This design was run with a modified .lib file in place of the original IHP SG13G2 PDK's. Gate delays, capacitances and power were changed (see the excerpt below), so these are not the results of the original IHP SG13G2. The PDK's .lef, .gds and wire RC files are unchanged.

### src/rtl/io_pwr_seq_pkg.sv
// io_pwr_seq_pkg: shared state encoding and default timing constants for the
// pad-ring power sequencer.
package io_pwr_seq_pkg;

  localparam int DEBOUNCE_CYCLES_DEF = 256;
  localparam int STEP_CYCLES_DEF     = 16;
  localparam int N_BANKS_DEF         = 4;

  typedef enum logic [2:0] {
    OFF,
    DEB,
    IE_ON,
    OE_ON,
    RUN,
    SHDN
  } state_t;

  function automatic int max_int(input int a, input int b);
    return (a > b) ? a : b;
  endfunction

endpackage

### src/rtl/io_pwr_seq_sync.sv
// io_pwr_seq_sync: parameterized-width 2-flop synchronizer with synchronous
// active-high reset.
module io_pwr_seq_sync #(
  parameter int WIDTH = 1
) (
  input  logic             clk,
  input  logic             rst,
  input  logic [WIDTH-1:0] din,
  output logic [WIDTH-1:0] dout
);

  logic [WIDTH-1:0] meta;

  // two-stage capture of asynchronous supply-good levels
  always_ff @(posedge clk) begin
    if (rst) begin
      meta <= '0;
      dout <= '0;
    end else begin
      meta <= din;
      dout <= meta;
    end
  end

endmodule

### src/rtl/io_pwr_seq.sv
// io_pwr_seq: core-side pad-ring power sequencer. Debounces the supply-good
// indications, brings IE then per-bank OE_EN up in order, releases core reset,
// and tears down in reverse on supply loss. All outputs are registered Moore
// outputs computed from the next state.
// Optional build macro: IO_PWR_SEQ_ASIG_ISO_EN adds the ASIG_ISO output.
//
//   state | meaning
//   OFF   | pads off, core in reset, waiting for all supplies good
//   DEB   | supplies good, debounce counter running
//   IE_ON | input enables on, one step
//   OE_ON | output enables added one bank per step
//   RUN   | pads live, core reset released
//   SHDN  | drivers off, IE held for one step before OFF
module io_pwr_seq
  import io_pwr_seq_pkg::*;
#(
  parameter int DEBOUNCE_CYCLES = DEBOUNCE_CYCLES_DEF,
  parameter int STEP_CYCLES     = STEP_CYCLES_DEF,
  parameter int N_BANKS         = N_BANKS_DEF
) (
  input  logic               CLK,
  input  logic               RST,
  input  logic [N_BANKS-1:0] DVDD_OK,
  input  logic               VDD_OK,
  input  logic               FAULT_CLR,
  output logic [N_BANKS-1:0] IE,
  output logic [N_BANKS-1:0] OE_EN,
  output logic               CORE_RST,
  output logic               SEQ_DONE,
  output logic               FAULT
`ifdef IO_PWR_SEQ_ASIG_ISO_EN
  ,
  output logic               ASIG_ISO
`endif
);

  localparam int CW = $clog2(max_int(DEBOUNCE_CYCLES, STEP_CYCLES));
  localparam int BW = (N_BANKS > 1) ? $clog2(N_BANKS) : 1;

  logic [N_BANKS:0]   ok_sync;
  logic               all_ok;
  state_t             state, state_nxt;
  logic [CW-1:0]      cnt, cnt_nxt;
  logic [BW-1:0]      bank, bank_nxt;
  logic               step_done, deb_done;
  logic [N_BANKS-1:0] ie_nxt, oe_nxt;
  logic               core_rst_nxt, seq_done_nxt, fault_nxt;

  io_pwr_seq_sync #(.WIDTH(N_BANKS + 1)) u_sync (
    .clk  (CLK),
    .rst  (RST),
    .din  ({VDD_OK, DVDD_OK}),
    .dout (ok_sync)
  );

  assign all_ok    = &ok_sync;
  assign step_done = (cnt == CW'(STEP_CYCLES - 1));
  assign deb_done  = (cnt == CW'(DEBOUNCE_CYCLES - 1));

  // next state, step counter, bank index and registered-output values
  always_comb begin
    state_nxt = state;
    cnt_nxt   = cnt + CW'(1);
    bank_nxt  = bank;
    unique case (state)
      OFF: begin
        cnt_nxt = '0;
        if (all_ok) state_nxt = DEB;
      end
      DEB: begin
        if (!all_ok)       state_nxt = OFF;
        else if (deb_done) state_nxt = IE_ON;
      end
      IE_ON: begin
        if (!all_ok) begin
          state_nxt = SHDN;
        end else if (step_done) begin
          state_nxt = OE_ON;
          bank_nxt  = '0;
        end
      end
      OE_ON: begin
        if (!all_ok) begin
          state_nxt = SHDN;
        end else if (step_done) begin
          if (bank == BW'(N_BANKS - 1)) begin
            state_nxt = RUN;
          end else begin
            bank_nxt = bank + BW'(1);
            cnt_nxt  = '0;
          end
        end
      end
      RUN: begin
        cnt_nxt = '0;
        if (!all_ok) state_nxt = SHDN;
      end
      SHDN: begin
        if (step_done) state_nxt = OFF;
      end
      default: begin
        state_nxt = OFF;
        cnt_nxt   = '0;
      end
    endcase
    if (state_nxt != state) cnt_nxt = '0;

    ie_nxt = '0;
    oe_nxt = '0;
    if (state_nxt inside {IE_ON, OE_ON, RUN, SHDN}) ie_nxt = '1;
    if (state_nxt == RUN) oe_nxt = '1;
    if (state_nxt == OE_ON) begin
      for (int i = 0; i < N_BANKS; i++) oe_nxt[i] = (i <= int'(bank_nxt));
    end
    core_rst_nxt = (state_nxt != RUN);
    seq_done_nxt = (state_nxt == RUN);

    // a loss in RUN outranks a coincident clear
    fault_nxt = FAULT;
    if (FAULT_CLR) fault_nxt = 1'b0;
    if (state == RUN && state_nxt == SHDN) fault_nxt = 1'b1;
  end

  // state, counters and registered outputs
  always_ff @(posedge CLK) begin
    if (RST) begin
      state    <= OFF;
      cnt      <= '0;
      bank     <= '0;
      IE       <= '0;
      OE_EN    <= '0;
      CORE_RST <= 1'b1;
      SEQ_DONE <= 1'b0;
      FAULT    <= 1'b0;
    end else begin
      state    <= state_nxt;
      cnt      <= cnt_nxt;
      bank     <= bank_nxt;
      IE       <= ie_nxt;
      OE_EN    <= oe_nxt;
      CORE_RST <= core_rst_nxt;
      SEQ_DONE <= seq_done_nxt;
      FAULT    <= fault_nxt;
    end
  end

`ifdef IO_PWR_SEQ_ASIG_ISO_EN
  // analog isolation released only while the pads are live
  always_ff @(posedge CLK) begin
    if (RST) ASIG_ISO <= 1'b1;
    else     ASIG_ISO <= (state_nxt != RUN);
  end
`endif

endmodule

### config.mk
export PLATFORM = ihp-sg13g2
export DESIGN_NAME = io_pwr_seq
export DESIGN_NICKNAME = d
export VERILOG_FILES = /design/src/rtl/io_pwr_seq_pkg.sv /design/src/rtl/io_pwr_seq_sync.sv /design/src/rtl/io_pwr_seq.sv
export SDC_FILE = /design/constraint.sdc
export NUM_CORES = 1
export LEC_CHECK = 0
export ABC_CLOCK_PERIOD_IN_PS = 1300
export BUFFER_PORTS_ARGS = -buffer_cell sg13g2_buf_2
export CAP_MARGIN = 0
export CORE_MARGIN = 24
export CORE_UTILIZATION = 35
export CTS_CLUSTER_DIAMETER = 60
export CTS_CLUSTER_SIZE = 7
export DETAILED_ROUTE_END_ITERATION = 8
export LIB_FILES = /design/modified/sg13g2_stdcell_typ_1p20V_25C.lib
export SETUP_SLACK_MARGIN = 0.1
export SKIP_CTS_REPAIR_TIMING = 1
export SYNTH_ARGS = -nofsm -noshare
export SYNTH_HDL_FRONTEND = slang
export SYNTH_SLANG_ARGS = --single-unit
### constraint.sdc
create_clock -name CLK -period 1.3 [get_ports CLK]
set_input_delay 0.325 -clock CLK [delete_from_list [all_inputs] [get_ports CLK]]
set_output_delay 0.325 -clock CLK [all_outputs]
set_load 0.01 [all_outputs]
### ihp-sg13g2_excerpts/config.mk
# From ihp-sg13g2/config.mk (excerpt)
# The design's config.mk overrides what is set with ?=.
export DONT_USE_CELLS += \
sg13g2_lgcp_1 \
sg13g2_sighold \
sg13g2_slgcp_1 \
sg13g2_dfrbp_2
export MIN_ROUTING_LAYER    ?= Metal2
export MAX_ROUTING_LAYER    ?= Metal5
### ihp-sg13g2_excerpts/tech.lef
# From ihp-sg13g2/lef/sg13g2_tech.lef (excerpt)
LAYER Metal1
  TYPE ROUTING ;
  DIRECTION HORIZONTAL ;
  PITCH 0.42 ;
  WIDTH 0.16 ;
END Metal1
LAYER Metal2
  TYPE ROUTING ;
  DIRECTION VERTICAL ;
  PITCH 0.48 ;
  WIDTH 0.20 ;
END Metal2
LAYER Metal3
  TYPE ROUTING ;
  DIRECTION HORIZONTAL ;
  PITCH 0.42 ;
  WIDTH 0.20 ;
END Metal3
LAYER Metal4
  TYPE ROUTING ;
  DIRECTION VERTICAL ;
  PITCH 0.48 ;
  WIDTH 0.20 ;
END Metal4
LAYER Metal5
  TYPE ROUTING ;
  DIRECTION HORIZONTAL ;
  PITCH 0.42 ;
  WIDTH 0.20 ;
END Metal5
# From ihp-sg13g2/lef/sg13g2_stdcell.lef (excerpt)
SITE CoreSite
  CLASS CORE ;
  SIZE 0.48 BY 3.78 ;
END CoreSite
### ihp-sg13g2_excerpts/setRC.tcl
# From ihp-sg13g2/setRC.tcl (excerpt)
# Resistance in kohm and capacitance in pF, per um of wire. Final timing uses extracted values instead.
set_layer_rc -layer Metal2 -resistance 2.53519E-03 -capacitance 1.69121E-04
set_layer_rc -layer Metal3 -resistance 1.54329E-03 -capacitance 1.82832E-04
set_layer_rc -layer Metal4 -resistance 6.31424E-04 -capacitance 1.66454E-04
set_layer_rc -layer Metal5 -resistance 6.84051E-04 -capacitance 8.57431E-05
set_wire_rc -signal -resistance 2.07259E-03 -capacitance 1.73072E-04
set_wire_rc -clock -resistance 2.48603E-03 -capacitance 1.44812E-04
### ihp-sg13g2_excerpts/modified/cells.lib
/* Modified .lib (not the original IHP SG13G2 values) */
/* An excerpt, not the whole library; the values are the modified ones that the flow read. Cells:
   for some kinds of gate, the type with the most total area after synthesis (run 1). It also covers
   part of the worst setup path after synthesis (run 1). Some of that path's arcs have their delay
   table, with only the index points near the path's slews and loads. Of an arc's conditions, only
   those that set its delay on the path are kept. Further tables are examples, with their first few
   index points only. Everything else is left out. */
/* /design/modified/sg13g2_stdcell_typ_1p20V_25C.lib (modified) */
library (sg13g2_stdcell_typ_1p20V_25C) {
  delay_model : table_lookup;
  capacitive_load_unit (1,pf);
  leakage_power_unit : "1pW";
  time_unit : "1ns";
  voltage_unit : "1V";
  nom_voltage : 1.2;
  power_lut_template (POWER_7x7ds1) {
    variable_1 : input_transition_time;
    variable_2 : total_output_net_capacitance;
  }
  lu_table_template (TIMING_DELAY_7x7ds1) {
    variable_1 : input_net_transition;
    variable_2 : total_output_net_capacitance;
  }
  power_lut_template (passive_POWER_7x1ds1) {
    variable_1 : input_transition_time;
  }
  cell (sg13g2_a21oi_1) {
    area : 9.072;
    cell_leakage_power : 188.887;
    pin (Y) {
      direction : "output";
      function : "!((A1*A2)+B1)";
      max_capacitance : 0.3;
    }
    pin (A1) {
      direction : "input";
      capacitance : 0.00337559;
    }
    pin (A2) {
      direction : "input";
      capacitance : 0.00341543;
    }
    pin (B1) {
      direction : "input";
      capacitance : 0.00322368;
    }
  }
  cell (sg13g2_a22oi_1) {
    area : 10.8486;
    pin (Y) {
      direction : "output";
      function : "!((A1*A2)+(B1*B2))";
      max_capacitance : 0.3;
      timing () {
        related_pin : "B2";
        timing_sense : negative_unate;
        timing_type : combinational;
        when : "(A1 * !A2)";
        cell_rise (TIMING_DELAY_7x7ds1) {
          index_1 ("0.0186, 0.0966");
          index_2 ("0.001, 0.0234, 0.039");
          values ( \
            "0.0430116, 0.159537, 0.238777", \
            "0.0675121, 0.190655, 0.270202" \
          );
        }
      }
    }
    pin (A1) {
      direction : "input";
      capacitance : 0.00347604;
    }
    pin (A2) {
      direction : "input";
      capacitance : 0.00346717;
    }
    pin (B1) {
      direction : "input";
      capacitance : 0.00340241;
    }
    pin (B2) {
      direction : "input";
      capacitance : 0.00337724;
    }
  }
  cell (sg13g2_and2_1) {
    area : 9.072;
    cell_leakage_power : 173.389;
    pin (X) {
      direction : "output";
      function : "(A*B)";
      max_capacitance : 0.3;
    }
    pin (A) {
      direction : "input";
      capacitance : 0.00282224;
    }
    pin (B) {
      direction : "input";
      capacitance : 0.00281509;
    }
  }
  cell (sg13g2_and4_2) {
    area : 16.3296;
    pin (X) {
      direction : "output";
      function : "(A*B*C*D)";
      max_capacitance : 0.6;
      timing () {
        related_pin : "B";
        timing_sense : positive_unate;
        timing_type : combinational;
        cell_rise (TIMING_DELAY_7x7ds1) {
          index_1 ("0.0186, 0.0966");
          index_2 ("0.001, 0.0468");
          values ( \
            "0.21507, 0.352397", \
            "0.257749, 0.394986" \
          );
        }
      }
    }
    pin (A) {
      direction : "input";
      capacitance : 0.00263477;
    }
    pin (B) {
      direction : "input";
      capacitance : 0.00276676;
    }
    pin (C) {
      direction : "input";
      capacitance : 0.00276433;
    }
    pin (D) {
      direction : "input";
      capacitance : 0.00277178;
    }
  }
  cell (sg13g2_buf_1) {
    area : 7.2576;
    cell_leakage_power : 141.206;
    pin (X) {
      direction : "output";
      function : "A";
      max_capacitance : 0.3;
    }
    pin (A) {
      direction : "input";
      capacitance : 0.00262553;
    }
  }
  cell (sg13g2_buf_8) {
    area : 23.5872;
    pin (X) {
      direction : "output";
      function : "A";
      max_capacitance : 2.4;
      timing () {
        related_pin : "A";
        timing_sense : positive_unate;
        timing_type : combinational;
        cell_fall (TIMING_DELAY_7x7ds1) {
          index_1 ("0.0186, 0.0966");
          index_2 ("0.001, 0.1872");
          values ( \
            "0.0844747, 0.172303", \
            "0.134265, 0.223714" \
          );
        }
      }
    }
    pin (A) {
      direction : "input";
      capacitance : 0.0099363;
    }
  }
  cell (sg13g2_dfrbpq_1) {
    area : 48.9888;
    cell_leakage_power : 581.988;
    pin (Q) {
      direction : "output";
      function : "IQ";
      max_capacitance : 0.3;
      timing () {
        related_pin : "CLK";
        timing_sense : non_unate;
        timing_type : rising_edge;
        cell_rise (TIMING_DELAY_7x7ds1) {
          index_1 ("0.0186, 0.0966");
          index_2 ("0.001, 0.0234, 0.039");
          values ( \
            "0.151623, 0.214909, 0.256926", \
            "0.188067, 0.251911, 0.29404" \
          );
        }
      }
    }
    pin (CLK) {
      direction : "input";
      capacitance : 0.0026312;
      internal_power () {
        rise_power (passive_POWER_7x1ds1) {
          index_1 ("0.0186, 0.0966, 0.174");
          values ( \
            "0.0082851, 0.00799537, 0.00801517" \
          );
        }
      }
    }
    pin (D) {
      direction : "input";
      capacitance : 0.00134864;
    }
    pin (RESET_B) {
      direction : "input";
      capacitance : 0.00483233;
    }
    ff (IQ,IQN) {
      clear : "RESET_B'";
      clocked_on : "CLK";
      next_state : "D";
    }
  }
  cell (sg13g2_inv_1) {
    area : 5.4432;
    cell_leakage_power : 52.2927;
    pin (Y) {
      direction : "output";
      function : "!(A)";
      max_capacitance : 0.3;
      timing () {
        related_pin : "A";
        timing_sense : negative_unate;
        timing_type : combinational;
        cell_rise (TIMING_DELAY_7x7ds1) {
          index_1 ("0.0186, 0.0966");
          index_2 ("0.001, 0.0234, 0.039");
          values ( \
            "0.0232381, 0.0959335, 0.144795", \
            "0.0450117, 0.143938, 0.194746" \
          );
        }
      }
    }
    pin (A) {
      direction : "input";
      capacitance : 0.00260938;
    }
  }
  cell (sg13g2_mux2_2) {
    area : 19.9584;
    cell_leakage_power : 284.549;
    pin (X) {
      direction : "output";
      function : "(!S*A0)+(S*A1)";
      max_capacitance : 0.6;
      timing () {
        related_pin : "S";
        timing_sense : positive_unate;
        timing_type : combinational;
        when : "(!A0 * A1)";
        cell_fall (TIMING_DELAY_7x7ds1) {
          index_1 ("0.0966, 0.174");
          index_2 ("0.001, 0.0468, 0.078");
          values ( \
            "0.14631, 0.217957, 0.25257", \
            "0.168334, 0.240938, 0.275618" \
          );
        }
      }
    }
    pin (A0) {
      direction : "input";
      capacitance : 0.00307701;
    }
    pin (A1) {
      direction : "input";
      capacitance : 0.00319155;
    }
    pin (S) {
      direction : "input";
      capacitance : 0.00559682;
    }
  }
  cell (sg13g2_nand2_2) {
    area : 10.8864;
    pin (Y) {
      direction : "output";
      function : "!(A*B)";
      max_capacitance : 0.6;
      timing () {
        related_pin : "A";
        timing_sense : negative_unate;
        timing_type : combinational;
        cell_fall (TIMING_DELAY_7x7ds1) {
          index_1 ("0.0186, 0.0966, 0.174");
          index_2 ("0.001, 0.0468");
          values ( \
            "0.02304, 0.106644", \
            "0.0403913, 0.141005", \
            "0.0501813, 0.17085" \
          );
        }
      }
    }
    pin (A) {
      direction : "input";
      capacitance : 0.00575937;
    }
    pin (B) {
      direction : "input";
      capacitance : 0.00588452;
    }
  }
  cell (sg13g2_nand4_1) {
    area : 10.8864;
    cell_leakage_power : 126.369;
    pin (Y) {
      direction : "output";
      function : "!(A*B*C*D)";
      max_capacitance : 0.3;
      internal_power () {
        related_pin : "D";
        rise_power (POWER_7x7ds1) {
          index_1 ("0.0186, 0.0966, 0.174");
          index_2 ("0.001, 0.0234, 0.039");
          values ( \
            "0.00208333, 0.00204987, 0.00204748", \
            "0.00190285, 0.00197561, 0.00193009", \
            "0.00192305, 0.00192593, 0.00194852" \
          );
        }
      }
    }
    pin (A) {
      direction : "input";
      capacitance : 0.00295716;
    }
    pin (B) {
      direction : "input";
      capacitance : 0.00310065;
    }
    pin (C) {
      direction : "input";
      capacitance : 0.00311994;
    }
    pin (D) {
      direction : "input";
      capacitance : 0.00308932;
    }
  }
  cell (sg13g2_nor2_1) {
    area : 7.2576;
    cell_leakage_power : 62.1926;
    pin (Y) {
      direction : "output";
      function : "!(A+B)";
      max_capacitance : 0.3;
      internal_power () {
        related_pin : "B";
        rise_power (POWER_7x7ds1) {
          index_1 ("0.0186, 0.0966");
          index_2 ("0.001, 0.0234, 0.039");
          values ( \
            "0.00206115, 0.00244667, 0.00244898", \
            "0.00198418, 0.00221294, 0.00224572" \
          );
        }
      }
    }
    pin (A) {
      direction : "input";
      capacitance : 0.00370963;
    }
    pin (B) {
      direction : "input";
      capacitance : 0.00356125;
    }
  }
  cell (sg13g2_nor3_2) {
    area : 16.3296;
    pin (Y) {
      direction : "output";
      function : "!(A+B+C)";
      max_capacitance : 0.6;
      timing () {
        related_pin : "A";
        timing_sense : negative_unate;
        timing_type : combinational;
        cell_rise (TIMING_DELAY_7x7ds1) {
          index_1 ("0.0186, 0.0966");
          index_2 ("0.001, 0.0468");
          values ( \
            "0.0523653, 0.205885", \
            "0.0711678, 0.226403" \
          );
        }
      }
    }
    pin (A) {
      direction : "input";
      capacitance : 0.00702682;
    }
    pin (B) {
      direction : "input";
      capacitance : 0.0070172;
    }
    pin (C) {
      direction : "input";
      capacitance : 0.00679766;
    }
  }
  cell (sg13g2_o21ai_1) {
    area : 9.072;
    cell_leakage_power : 168.431;
    pin (Y) {
      direction : "output";
      function : "!((A1+A2)*B1)";
      max_capacitance : 0.3;
      timing () {
        related_pin : "A1";
        timing_sense : negative_unate;
        timing_type : combinational;
        cell_rise (TIMING_DELAY_7x7ds1) {
          index_1 ("0.0186, 0.0966, 0.174");
          index_2 ("0.001, 0.0234, 0.039");
          values ( \
            "0.0661731, 0.221391, 0.327674", \
            "0.0943948, 0.253472, 0.360035", \
            "0.112745, 0.280927, 0.387881" \
          );
        }
      }
    }
    pin (A1) {
      direction : "input";
      capacitance : 0.00320297;
    }
    pin (A2) {
      direction : "input";
      capacitance : 0.00317357;
    }
    pin (B1) {
      direction : "input";
      capacitance : 0.00304915;
    }
  }
  cell (sg13g2_or4_2) {
    area : 16.3296;
    cell_leakage_power : 151.376;
    pin (X) {
      direction : "output";
      function : "(A+B+C+D)";
      max_capacitance : 0.6;
      timing () {
        related_pin : "A";
        timing_sense : positive_unate;
        timing_type : combinational;
        cell_rise (TIMING_DELAY_7x7ds1) {
          index_1 ("0.0186, 0.0966");
          index_2 ("0.001, 0.0468");
          values ( \
            "0.078492, 0.15487", \
            "0.12433, 0.200961" \
          );
        }
      }
    }
    pin (A) {
      direction : "input";
      capacitance : 0.00243952;
    }
    pin (B) {
      direction : "input";
      capacitance : 0.00237037;
    }
    pin (C) {
      direction : "input";
      capacitance : 0.00234032;
    }
    pin (D) {
      direction : "input";
      capacitance : 0.00225916;
    }
  }
  cell (sg13g2_tiehi) {
    area : 7.2576;
    cell_leakage_power : 59.2274;
    pin (L_HI) {
      direction : "output";
      function : "1";
    }
  }
  cell (sg13g2_xnor2_1) {
    area : 14.5152;
    cell_leakage_power : 190.872;
    pin (Y) {
      direction : "output";
      function : "!(A^B)";
      max_capacitance : 0.3;
      timing () {
        related_pin : "A";
        timing_sense : non_unate;
        timing_type : combinational;
        cell_rise (TIMING_DELAY_7x7ds1) {
          index_1 ("0.0186, 0.0966");
          index_2 ("0.001, 0.0234");
          values ( \
            "0.0473246, 0.162181", \
            "0.0712859, 0.190167" \
          );
        }
      }
    }
    pin (A) {
      direction : "input";
      capacitance : 0.00483474;
    }
    pin (B) {
      direction : "input";
      capacitance : 0.00437595;
    }
  }
}
# results with the modified .lib
; Yosys cells after proc, flatten, opt, wreduce, memory -nomap -nowiden
; Index checks and enable logic that the tools add are counted.
[word_totals]
reg_bits = 34
output_inout_bits = 11
word_cells = 62
[classes]
add_sub_neg = 2
order_cmp = 3
n_eq_ne = 14
muxes = 26
reduce_logical = 7
[op_table]
columns = op, count
row1 = $mux 3, 10
row2 = $mux 8, 3
row3 = $pmux 3 s6, 1
row4 = $pmux 8 s2, 1
row5 = $eq 3x2->1 const B, 4
row6 = $eq 3x3->1 const B, 4
row7 = $mux 4, 3
row8 = $mux 2, 5
row9 = $add 8x1->8 const B, 1
row10 = $eq 8x4->1 const B, 1
row11 = $eq 8x8->1 const B, 1
row12 = $reduce_and 5->1, 1
row13 = $le 2x2->1 const A, 2
row14 = $pmux 2 s2, 1
row15 = $reduce_bool 4->1, 1
row16 = $eq 3x1->1 const B, 1
row17 = $logic_not 3->1, 1
row18 = $ne 3x3->1, 1
row19 = $ne 3x3->1 const B, 1
row20 = $reduce_or 3->1, 1
row21 = $add 2x1->2 const B, 1
row22 = $eq 2x2->1 const B, 1
row23 = $le 1x2->1 const A, 1
row24 = $mux 1, 2
row25 = other kinds (3), 3

; Depth between registers and ports, before layout
; Gate-level depths: netlist (run 1).
[depth]
depth_word = 8
mapped_depth = 8
ltp_nobuf = 6

; Hierarchy
; From an unflattened synthesis (run 1), not the netlist that was laid out.
[hier_totals]
hier_cells = 133
hier_area_um2 = 2627.3
[modules_own_cells]
columns = mod, n_inst, cells_each, area_each_um2
row1 = io_pwr_seq, 1, 111, 1957.7
row2 = io_pwr_seq_sync, 1, 22, 669.5

; Worst setup path after synthesis (run 1)
; No wires, ideal clock.
[synth_path]
kind = reg2reg
start = register cnt[0]
end = register cnt[4]
setup_time_ns = 0.118
arrival_ns = 1.183
required_ns = 1.182
path_slack_ns = -0.001
stages_incl_launch_ff = 8
n_path_buf = 1
synth_period_minus_slack_ns = 1.301
cell_sequence = dfrbpq_1 -> and4_2 -> nand2_2 -> a22oi_1 -> nand4_1 -> mux2_2 -> buf_8 -> nor3_2
[synth_via]
elab_chain_len = 6
word_cells_on_any_way = 17
cone_classes = add/sub: 1 / eq/ne: 3 / mux: 12 / reduce/logical: 1
[synth_rtl]
columns = item, line
row1 = from (decl), io_pwr_seq.sv:43  ; logic [CW-1:0] cnt, cnt_nxt;
row2 = from (signal assigned), io_pwr_seq.sv:137  ; cnt <= cnt_nxt;
row3 = branches (longest 6 deep; another with $add 8x1->8), --
; Several ways; the timed one is not identified.
; A chain may end at the register's enable or synchronous reset.

; Final worst setup path (run 1)
[layout_path]
start = register cnt[3]
end = register cnt[4]
; The elaborated chain is that of the path after synthesis.

; Cells and area after synthesis (run 1), for the excerpt's cell types
[synth_cells_by_type]
columns = cell, count, area_um2
row1 = dfrbpq_1, 31, 1518.7
row2 = nor2_1, 19, 137.9
row3 = nand4_1, 6, 65.3
row4 = a21oi_1, 7, 63.5
row5 = o21ai_1, 6, 54.4
row6 = xnor2_1, 3, 43.5
row7 = and2_1, 4, 36.3
row8 = buf_1, 5, 36.3
row9 = or4_2, 2, 32.7
row10 = a22oi_1, 3, 32.5
row11 = inv_1, 5, 27.2
row12 = buf_8, 1, 23.6
row13 = mux2_2, 1, 20.0
row14 = and4_2, 1, 16.3
row15 = nor3_2, 1, 16.3
row16 = nand2_2, 1, 10.9
row17 = tiehi, 1, 7.3
row18 = other types (14), 49, 475.4
row19 = total, 146, 2618.1

; Cell delays on the worst setup path before layout (run 1)
; No wires, ideal clock.
[synth_path_start]
kind = reg2reg
launch_clk_at_ns = 0.0000
[synth_path_arcs]
columns = cell, arc, edge_in_out, input_slew_ns, load_pF, arc_delay_ns
row1 = dfrbpq_1, CLK -> Q, rise -> rise, 0.0000, 0.0173, 0.1888
row2 = and4_2, B -> X, rise -> rise, 0.0772, 0.0216, 0.3088
row3 = nand2_2, A -> Y, rise -> fall, 0.1083, 0.0108, 0.0639
row4 = a22oi_1, B2 -> Y, fall -> rise, 0.0570, 0.0066, 0.0849
row5 = nand4_1, C -> Y, rise -> fall, 0.0845, 0.0156, 0.1818
row6 = mux2_2, S -> X, fall -> fall, 0.1696, 0.0098, 0.1810
row7 = buf_8, A -> X, fall -> fall, 0.0430, 0.0330, 0.1152
row8 = nor3_2, A -> Y, fall -> rise, 0.0384, 0.0013, 0.0583
[synth_path_end]
arrival_ns = 1.1828
required_ns = 1.1816
path_slack_ns = -0.0012

# results with the modified .lib
==> impl_metrics.yaml, run 1 <==
cells_and_area:
  antenna_cells: 0
  layout_common_cells: "31 x tiehi, 27 x dfrbpq_1, 25 x buf_1"
  area_delta_synth_final_pct: 25.92
  num-nets-final: 229
  final_core_util: 0.4588
  fin_cells: 226
  final_common_cell: "tiehi"
  layout-drive-gt1-share: 0.1991
setup_path:
  worstPathRequired_ns: 1.51
  rrSetupSlack_ns: -0.04
  end_kind: "flop"
  path_buf_inv: 0
  critPathLaunchType: "flop"
  critPathArrivalTime_ns: 1.55
  worstSetupPathType: "reg2reg"
  crit_slowest_cell: "and4_2"
  cp_cell_sequence: "and4_2 > nand2_2 > a22oi_1 > nand4_1 > mux2_2 > nor3_2"
  cpPeakStageDelay_ns: 0.30
  crit_family: "simple AND/OR/NAND/NOR gates"
  path_max_fanout: 8
run_status:
  status: "complete, but fails checks"
  violations: "setup timing"
synth:
  synth_top_area_cell: "dfrbpq_1"
  yosysWarnings: 1
  synth_ff_type: "dfrbpq_1"
  postSynthAreaPerCell_um2: 17.93
  synthTopCellsByArea: "dfrbpq_1 58%, nor2_1 5.3%, nor2b_1 4.5%, nand4_1 2.5%, a21oi_1 2.4%"
  ys_types: 31
  yosysSeqAreaShare: 0.5801
  yosysTopAreaCellShare: 0.5801
  synth_seq_cells: 31
  netlist_instances: 146
  synth.cell_area_mm2: 0.002618
worst_hold_path:
  hold_class: "in2reg"
routing:
  routed_wl_um: 3829
  viasPerCell: 4.752
  vias: 1074
  drc: 0
  firstDrtPassIters: 4
  detail_route.wl_per_cell_um: 16.94
  ant_nets: 0
  drtIter0Drc: 31
cts:
  htree_levels: 3
  clk_pin_slew_ns: 0.05
  cts_sinks: 31
  insertion_delay_ns: 0.32
  cts_root_buffer: "buf_4"
  cts_buffers: 9
  cts_tree: "done"
  clock_path_buffers: 2
pwr:
  p_leak_nw: 261.5
  peakVddDrop_v: 0.002243
  power_density_mw_per_mm2: 437.6
job:
  cap_violations: 0
global_routing:
  grt_pass1_vias: 1000
  grt_pass1_wl_um: 5983
  antenna_found_initial: 0
  track_usage: 0.03223
  overflow: 0
  grt_max_degree: 9
timing:
  drv_fanout: 0
  worst_pin_slew_ns: 0.2694
  timing.final.crit_share: 1.029
  setup_violations: 12
  rsz0062_at_grt: "true"
  hold_slack_ns: 0.1497
  clock.fmax_mhz: 747.6
  setup_slack_ns: -0.03763
  fin_crit_ns: 1.338
  finalMaxSlewViolations: 0
  clock-skew-final_ns: 0.007004
  relSlewSlack: 0.8925
  finalHoldViolCount: 0
placed_design:
  dp_slack_ns: -0.1103
  dp.cells: 203
  dp_hpwl_um: 2831
  gp_congestion: 0.5257
  port_buffers: 18
floorplan:
  core_area_mm2: 0.007185
  start_util: 0.3644
  die-area_mm2: 0.01809
  rows: 22
  die_x_um: 134.5
  io-pin-count: 19
  taps: 0
  dieHeight_um: 134.5
-- per-stage QoR --
stage	TNS, ns	instance area [µm²]	total power [mW]
2_1_floorplan	0	2841	1.007
3_3_place_gp	-0.8444	3037	1.015
3_5_place_dp	-1.043	3037	1.016
4_1_cts	-1.439	3208	1.463
5_1_grt	-1.336	3297	1.514
6_report	-0.2945	3297	1.443
-- cell type report --
type | count | area (µm²)
clock buffer | 10 | 137.9
clock inverter | 6 | 32.66
fill | 457 | 3888
inverter | 5 | 27.22
multi-input combinational | 99 | 987.0
sequential | 31 | 1526
tie | 31 | 225.0
timing repair buffer | 44 | 361.1
-- power breakdown --
part	total [mW]	switching, mW	internal [mW]
combinational	0.0311	0.0190	0.0120
sequential	0.972	0.00172	0.970
clock	0.439	0.221	0.218
-- registers in the layout, indices dropped and copies added (netlist names) --
signal	count
CORE_RST	1
state	3
u_sync.meta	5
FAULT	1
OE_EN	4
SEQ_DONE	1
IE	1
cnt	8
u_sync.dout	5
bank	2
-- synthesized netlist by cell type (2+ instances only) --
master and number:
or2_1 2, o21ai_1 6, or2_2 2, or4_2 2, nand2b_1 7, dfrbpq_1 31, a21oi_1 7, and2_1 4
nor2b_1 13, nor3_1 3, buf_1 5, buf_2 2, inv_1 5, nand3_1 4, a22oi_1 3, nor2_1 19
buf_4 2, xnor2_1 3, nand4_1 6, nand2_1 7, xor2_1 3
-- layer usage --
metal,wire length (µm),up-vias,GRT usage
Metal3,1565,19,0.05029
Metal1,-,634,-
Metal5,0,-,0
Metal2,2133,421,0.08039
Metal4,130,0,0.001815
-- final timing paths --
path / start / endpoint / cells past startpoint
max reg2reg: cnt[3] / cnt[4] / 6
min: DVDD_OK[3] / u_sync.meta[3] / 2
max: cnt[3] / cnt[4] / 6
min reg2reg: u_sync.meta[4] / u_sync.dout[4] / 1
-- kinds of logic (layout without fill, tap and decap cells) --
family	after synthesis	count (layout)	share of synthesized area
flip-flops	31	31	0.5801
buffers and inverters	15	65	0.05128
XOR/XNOR	6	6	0.03327
other	1	31	0.002772
AO/OA/AOI/OAI	17	17	0.06233
AND/OR/NAND/NOR	75	75	0.2627
multiplexers	1	1	0.007623
Note: power is estimated with default switching activity, not from simulation.
==> run 2: changes to the inputs <==
--- a/config.mk
+++ b/config.mk
@@ -9,11 +9,12 @@
 export BUFFER_PORTS_ARGS = -buffer_cell sg13g2_buf_2
 export CAP_MARGIN = 0
 export CORE_MARGIN = 24
-export CORE_UTILIZATION = 35
+export CORE_UTILIZATION = 51
 export CTS_CLUSTER_DIAMETER = 60
 export CTS_CLUSTER_SIZE = 7
 export DETAILED_ROUTE_END_ITERATION = 8
 export LIB_FILES = /design/modified/sg13g2_stdcell_typ_1p20V_25C.lib
+export PLACE_DENSITY = 0.77
 export SETUP_SLACK_MARGIN = 0.1
 export SKIP_CTS_REPAIR_TIMING = 1
 export SYNTH_ARGS = -nofsm -noshare
# results with the modified .lib
==> run 2 against run 1 <==
Against the previous run: the flow still finishes with violations (setup timing); final area decreased by 2.0%; via count increased by 4.7%; sequential power about the same; highest routed layer unchanged; die area decreased by 21%; clock power about the same; setup slack got worse by 0.062 ns; critical path type unchanged; maximum frequency decreased by 4.4%.
==> impl_metrics.yaml, run 2 (synthesis results as in run 1) <==
timing:
  timing.final.crit_share: 1.077
  setup_slack_ns: -0.09947
  relSlewSlack: 0.8901
  drv_fanout: 0
  finalHoldViolCount: 0
  finalMaxSlewViolations: 0
  timing.setup.tns_ns: -0.9482
  rsz0062_at_grt: "true"
  worst_pin_slew_ns: 0.2757
  clock.fmax_mhz: 714.6
  clock-skew-final_ns: 0.006606
  setup_violations: 14
  fin_crit_ns: 1.399
floorplan:
  start_util: 0.5380
  io-pin-count: 19
  taps: 0
  core_area_mm2: 0.004866
  dieHeight_um: 119.7
  die_x_um: 119.7
  die-area_mm2: 0.01432
  rows: 18
cts:
  clk_pin_slew_ns: 0.05
  cts_root_buffer: "buf_4"
  cts_sinks: 31
  insertion_delay_ns: 0.32
  cts_buffers: 9
  clock_path_buffers: 2
  htree_levels: 3
  cts_tree: "done"
routing:
  drc: 0
  vias: 1124
  drtIter0Drc: 84
  ant_nets: 0
  viasPerCell: 5.156
  detail_route.wl_per_cell_um: 19.11
  firstDrtPassIters: 4
  routed_wl_um: 4167
setup_path:
  crit_slowest_cell: "and4_2"
  critPathLaunchType: "flop"
  path_buf_inv: 0
  worstPathRequired_ns: 1.50
  path_max_fanout: 8
  cpPeakStageDelay_ns: 0.33
  critPathArrivalTime_ns: 1.60
  worstSetupPathType: "reg2reg"
  crit_family: "simple AND/OR/NAND/NOR gates"
  cp_cell_sequence: "and4_2 > nand4_1 > nand2_1 > nand4_1 > mux2_2 > nor3_2"
  end_kind: "flop"
  cpMostUsedCell: "nand4_1"
cells_and_area:
  antenna_cells: 0
  top_register: "cnt"
  area_delta_synth_final_pct: 23.35
  final_core_util: 0.6637
  layout-drive-gt1-share: 0.2064
  num-nets-final: 221
  largest_reg_flops: 8
  layout_common_cells: "31 x tiehi, 28 x dfrbpq_1, 19 x buf_2"
  reg_top3: "cnt (8), u_sync.dout (5), u_sync.meta (5)"
  final_common_cell: "tiehi"
pwr:
  power.total_mw: 1.445
  peakVddDrop_v: 0.003119
  p_leak_nw: 122.5
  power_density_mw_per_mm2: 447.3
global_routing:
  grt_max_degree: 9
  grt_pass1_wl_um: 6696
  track_usage: 0.04385
  antenna_found_initial: 0
  grt_pass1_vias: 1098
  overflow: 0
job:
  cap_violations: 0
run_status:
  status: "complete, but fails checks"
  violations: "setup timing"
placed_design:
  dp_slack_ns: -0.06800
  gp_congestion: 0.5117
  dp_hpwl_um: 3132
  port_buffers: 18
worst_hold_path:
  hold_class: "in2reg"
## run 2: path summary, 6_finish.rpt
kind               endpoint  cells after the start  slack [ns]           start
min          u_sync.meta[1]                      2        0.16      DVDD_OK[1]
min reg2reg  u_sync.dout[0]                      1        0.24  u_sync.meta[0]
max                  cnt[4]                      6        -0.1          cnt[0]
max reg2reg          cnt[4]                      6        -0.1          cnt[0]
## run 2: cell type report
| type | count | area, µm² |
|---|---|---|
| repair buffers | 36 | 295.7 |
| flip-flops and latches | 31 | 1524 |
| multi-input cells | 99 | 987.0 |
| tie cells | 31 | 225.0 |
| inverters | 5 | 27.22 |
| fillers | 246 | 1637 |
| clock buffers | 10 | 137.9 |
| clock inverters | 6 | 32.66 |
## run 2: metrics by stage
stage	area (µm²)	cells	hold WS, ns
floorplan	2841	176	0.2256
global placement	2970	194	0.2265
detailed placement	2970	194	0.2283
CTS	3141	210	0.1444
global route	3230	218	0.1221
finish	3230	218	0.1588
## run 2: power breakdown
| group | internal (mW) | switching (mW) |
|---|---|---|
| clock network | 0.218 | 0.223 |
| registers | 0.970 | 0.00232 |
| logic | 0.0118 | 0.0199 |
| total | 1.20 | 0.245 |
## run 2: layer usage
| metal | vias up | global-route usage | wire length (µm) |
|---|---|---|---|
| Metal1 | 614 | - | - |
| Metal2 | 464 | 0.1184 | 2363 |
| Metal3 | 46 | 0.06206 | 1608 |
| Metal4 | 0 | 0.001991 | 195 |
| Metal5 | - | 0 | 0 |
==> run 3: changes to the inputs <==
--- a/config.mk
+++ b/config.mk
@@ -5,6 +5,7 @@
 export SDC_FILE = /design/constraint.sdc
 export NUM_CORES = 1
 export LEC_CHECK = 0
+export ABC_AREA = 1
 export ABC_CLOCK_PERIOD_IN_PS = 1300
 export BUFFER_PORTS_ARGS = -buffer_cell sg13g2_buf_2
 export CAP_MARGIN = 0
# results with the modified .lib
==> run 3 against run 2 <==
Against the previous run: the run now ends clean; combinational power down 4%; clock-buffer cell count unchanged; area after synthesis down 1.7%; wire length up 0.24%; global-route usage down 0.32 points; setup slack better by 0.22 ns; critical path depth up 5; critical endpoint is now cnt[2].
==> impl_metrics.yaml, run 3 <==
run_status:
  status: "finished clean"
worst_hold_path:
  hold_class: "in2reg"
cts:
  cts_sinks: 31
  cts_tree: "done"
  cts_buffers: 9
  clock_path_buffers: 2
  clk_pin_slew_ns: 0.05
  cts_root_buffer: "buf_4"
  insertion_delay_ns: 0.32
  htree_levels: 3
synth:
  synth_seq_cells: 31
  yosysTopAreaCellShare: 0.5899
  postSynthAreaPerCell_um2: 16.72
  yosysSeqAreaShare: 0.5899
  ys_top_cells_by_count: "31 x dfrbpq_1, 23 x nand2_1, 15 x nor3_1"
  ys_types: 21
  netlist_instances: 154
  synthTopCellsByArea: "dfrbpq_1 59%, nand2_1 6.5%, nor3_1 5.3%, nor2b_1 4.6%, nor2_1 3.9%"
  synth_top_area_cell: "dfrbpq_1"
  synth.cell_area_mm2: 0.002575
  yosysWarnings: 1
  synth_ff_type: "dfrbpq_1"
  synth.most_common_cell: "dfrbpq_1"
setup_path:
  crit_slowest_cell: "dfrbpq_2"
  cp_cell_sequence: "nand2_2 > nor3_2 > buf_2 > nand3_1 > nand2_2 > nor3_2 > nand2_2 > inv_4 > nand2_2 > nand2_2 > nor3_2"
  cpPeakStageDelay_ns: 0.19
  end_kind: "flop"
  cpMostUsedCell: "nand2_2"
  critPathArrivalTime_ns: 1.38
  critPathLaunchType: "flop"
  worstPathRequired_ns: 1.50
  worstSetupPathType: "reg2reg"
  path_max_fanout: 8
floorplan:
  start_util: 0.5327
  die_x_um: 119.1
  dieHeight_um: 119.1
  die-area_mm2: 0.01417
  io-pin-count: 19
  rows: 18
  taps: 0
  core_area_mm2: 0.004834
cells_and_area:
  top_register: "cnt"
  fillers: 239
  largest_reg_flops: 8
  reg_top3: "cnt (8), u_sync.dout (5), u_sync.meta (5)"
  layout_common_cells: "31 x tiehi, 27 x dfrbpq_1, 21 x nand2_1, 21 x buf_2, 13 x nor2_1"
  area_delta_synth_final_pct: 25.86
  antenna_cells: 0
  num-nets-final: 229
  layout-drive-gt1-share: 0.2727
  final_common_cell: "tiehi"
timing:
  relSlewSlack: 0.9217
  timing.setup.tns_ns: 0
  fin_crit_ns: 1.184
  finalHoldViolCount: 0
  setup_violations: 0
  timing.final.crit_share: 0.9106
  worst_pin_slew_ns: 0.1963
  rsz0062_at_grt: "true"
  finalMaxSlewViolations: 0
  clock-skew-final_ns: 0.005782
  clock.fmax_mhz: 844.7
  setup_slack_ns: 0.1162
  drv_fanout: 0
global_routing:
  grt_pass1_vias: 1020
  antenna_found_initial: 0
  grt_pass1_wl_um: 5947
  track_usage: 0.04066
  grt_max_degree: 9
  overflow: 0
routing:
  detail_route.wl_per_cell_um: 18.99
  viasPerCell: 5.132
  vias: 1129
  firstDrtPassIters: 4
  drc: 0
  drtIter0Drc: 93
  routed_wl_um: 4177
  ant_nets: 0
pwr:
  peakVddDrop_v: 0.008752
  p_leak_nw: 122.6
  power_density_mw_per_mm2: 440.7
placed_design:
  port_buffers: 18
  dp_slack_ns: 0.07806
  dp_hpwl_um: 2998
  gp_congestion: 0.4910
job:
  cap_violations: 0
## run 3: cell types whose count changed in the layout (fill, tap and decap cells not counted), sizes merged, moves of 5 or more
| cell | change |
|---|---|
| buf | -6 |
| nor3 | +13 |
| nand2 | +21 |
| nand3 | +5 |
## run 3: cells by family (layout without fill, tap and decap cells)
group           Yosys count  count (layout)  share of synthesized area
xor+xnor                  5               5                    0.02819
compound gates            5               5                    0.01762
other cells               1              31                   0.002819
buf+inv                  19              55                    0.04651
flops                    31              31                     0.5899
simple gates             93              93                     0.3150
## run 3: final timing paths
path	from	end	slack, ns	cells after the start
setup reg to reg	cnt[1]	cnt[2]	0.12	11
setup / recovery	cnt[1]	cnt[2]	0.12	11
hold reg to reg	u_sync.meta[2]	u_sync.dout[2]	0.23	1
hold / removal	DVDD_OK[1]	u_sync.meta[1]	0.16	2
## run 3: worst max-delay path: cells and delay by family, from the launching register on
kind / cells / cell delay [ns]
AND/OR/NAND/NOR: 9 / 0.65
flip-flops: 1 / 0.19
buffers and inverters: 2 / 0.21
## run 3: metrics by stage
step | instances | power [mW] | hold slack, ns | area, µm² | utilization
floorplan | 184 | 1.005 | 0.2256 | 2792 | -
global placement | 200 | 1.013 | 0.2273 | 2941 | 0.6085
detailed placement | 200 | 1.015 | 0.2283 | 2941 | 0.6085
CTS | 210 | 1.440 | 0.1501 | 3079 | 0.6370
global route | 220 | 1.493 | 0.1263 | 3241 | 0.6704
finish | 220 | 1.428 | 0.1581 | 3241 | 0.6704
## run 3: layout make-up
| class | instances | area [µm²] | share of cell area |
|---|---|---|---|
| inverter | 15 | 94.35 | 0.02912 |
| multi-input combinational | 103 | 1002 | 0.3091 |
| clock buffer | 10 | 137.9 | 0.04255 |
| timing repair buffer | 30 | 255.8 | 0.07895 |
| tie | 31 | 225.0 | 0.06943 |
| sequential | 31 | 1526 | 0.4709 |
## run 3: where the power goes
| group | internal [mW] | switching [mW] |
|---|---|---|
| registers | 0.971 | 0.00171 |
| logic | 0.0118 | 0.0186 |
| clock network | 0.210 | 0.215 |
## run 3: per-layer routing
| layer | routed length, µm | global-route usage | share of wire | vias up |
|---|---|---|---|---|
| Metal1 | - | - | - | 616 |
| Metal2 | 2425 | 0.1156 | 0.58 | 467 |
| Metal3 | 1517 | 0.05467 | 0.36 | 46 |
| Metal4 | 233 | 0 | 0.056 | 0 |
| Metal5 | 0 | 0 | 0 | - |
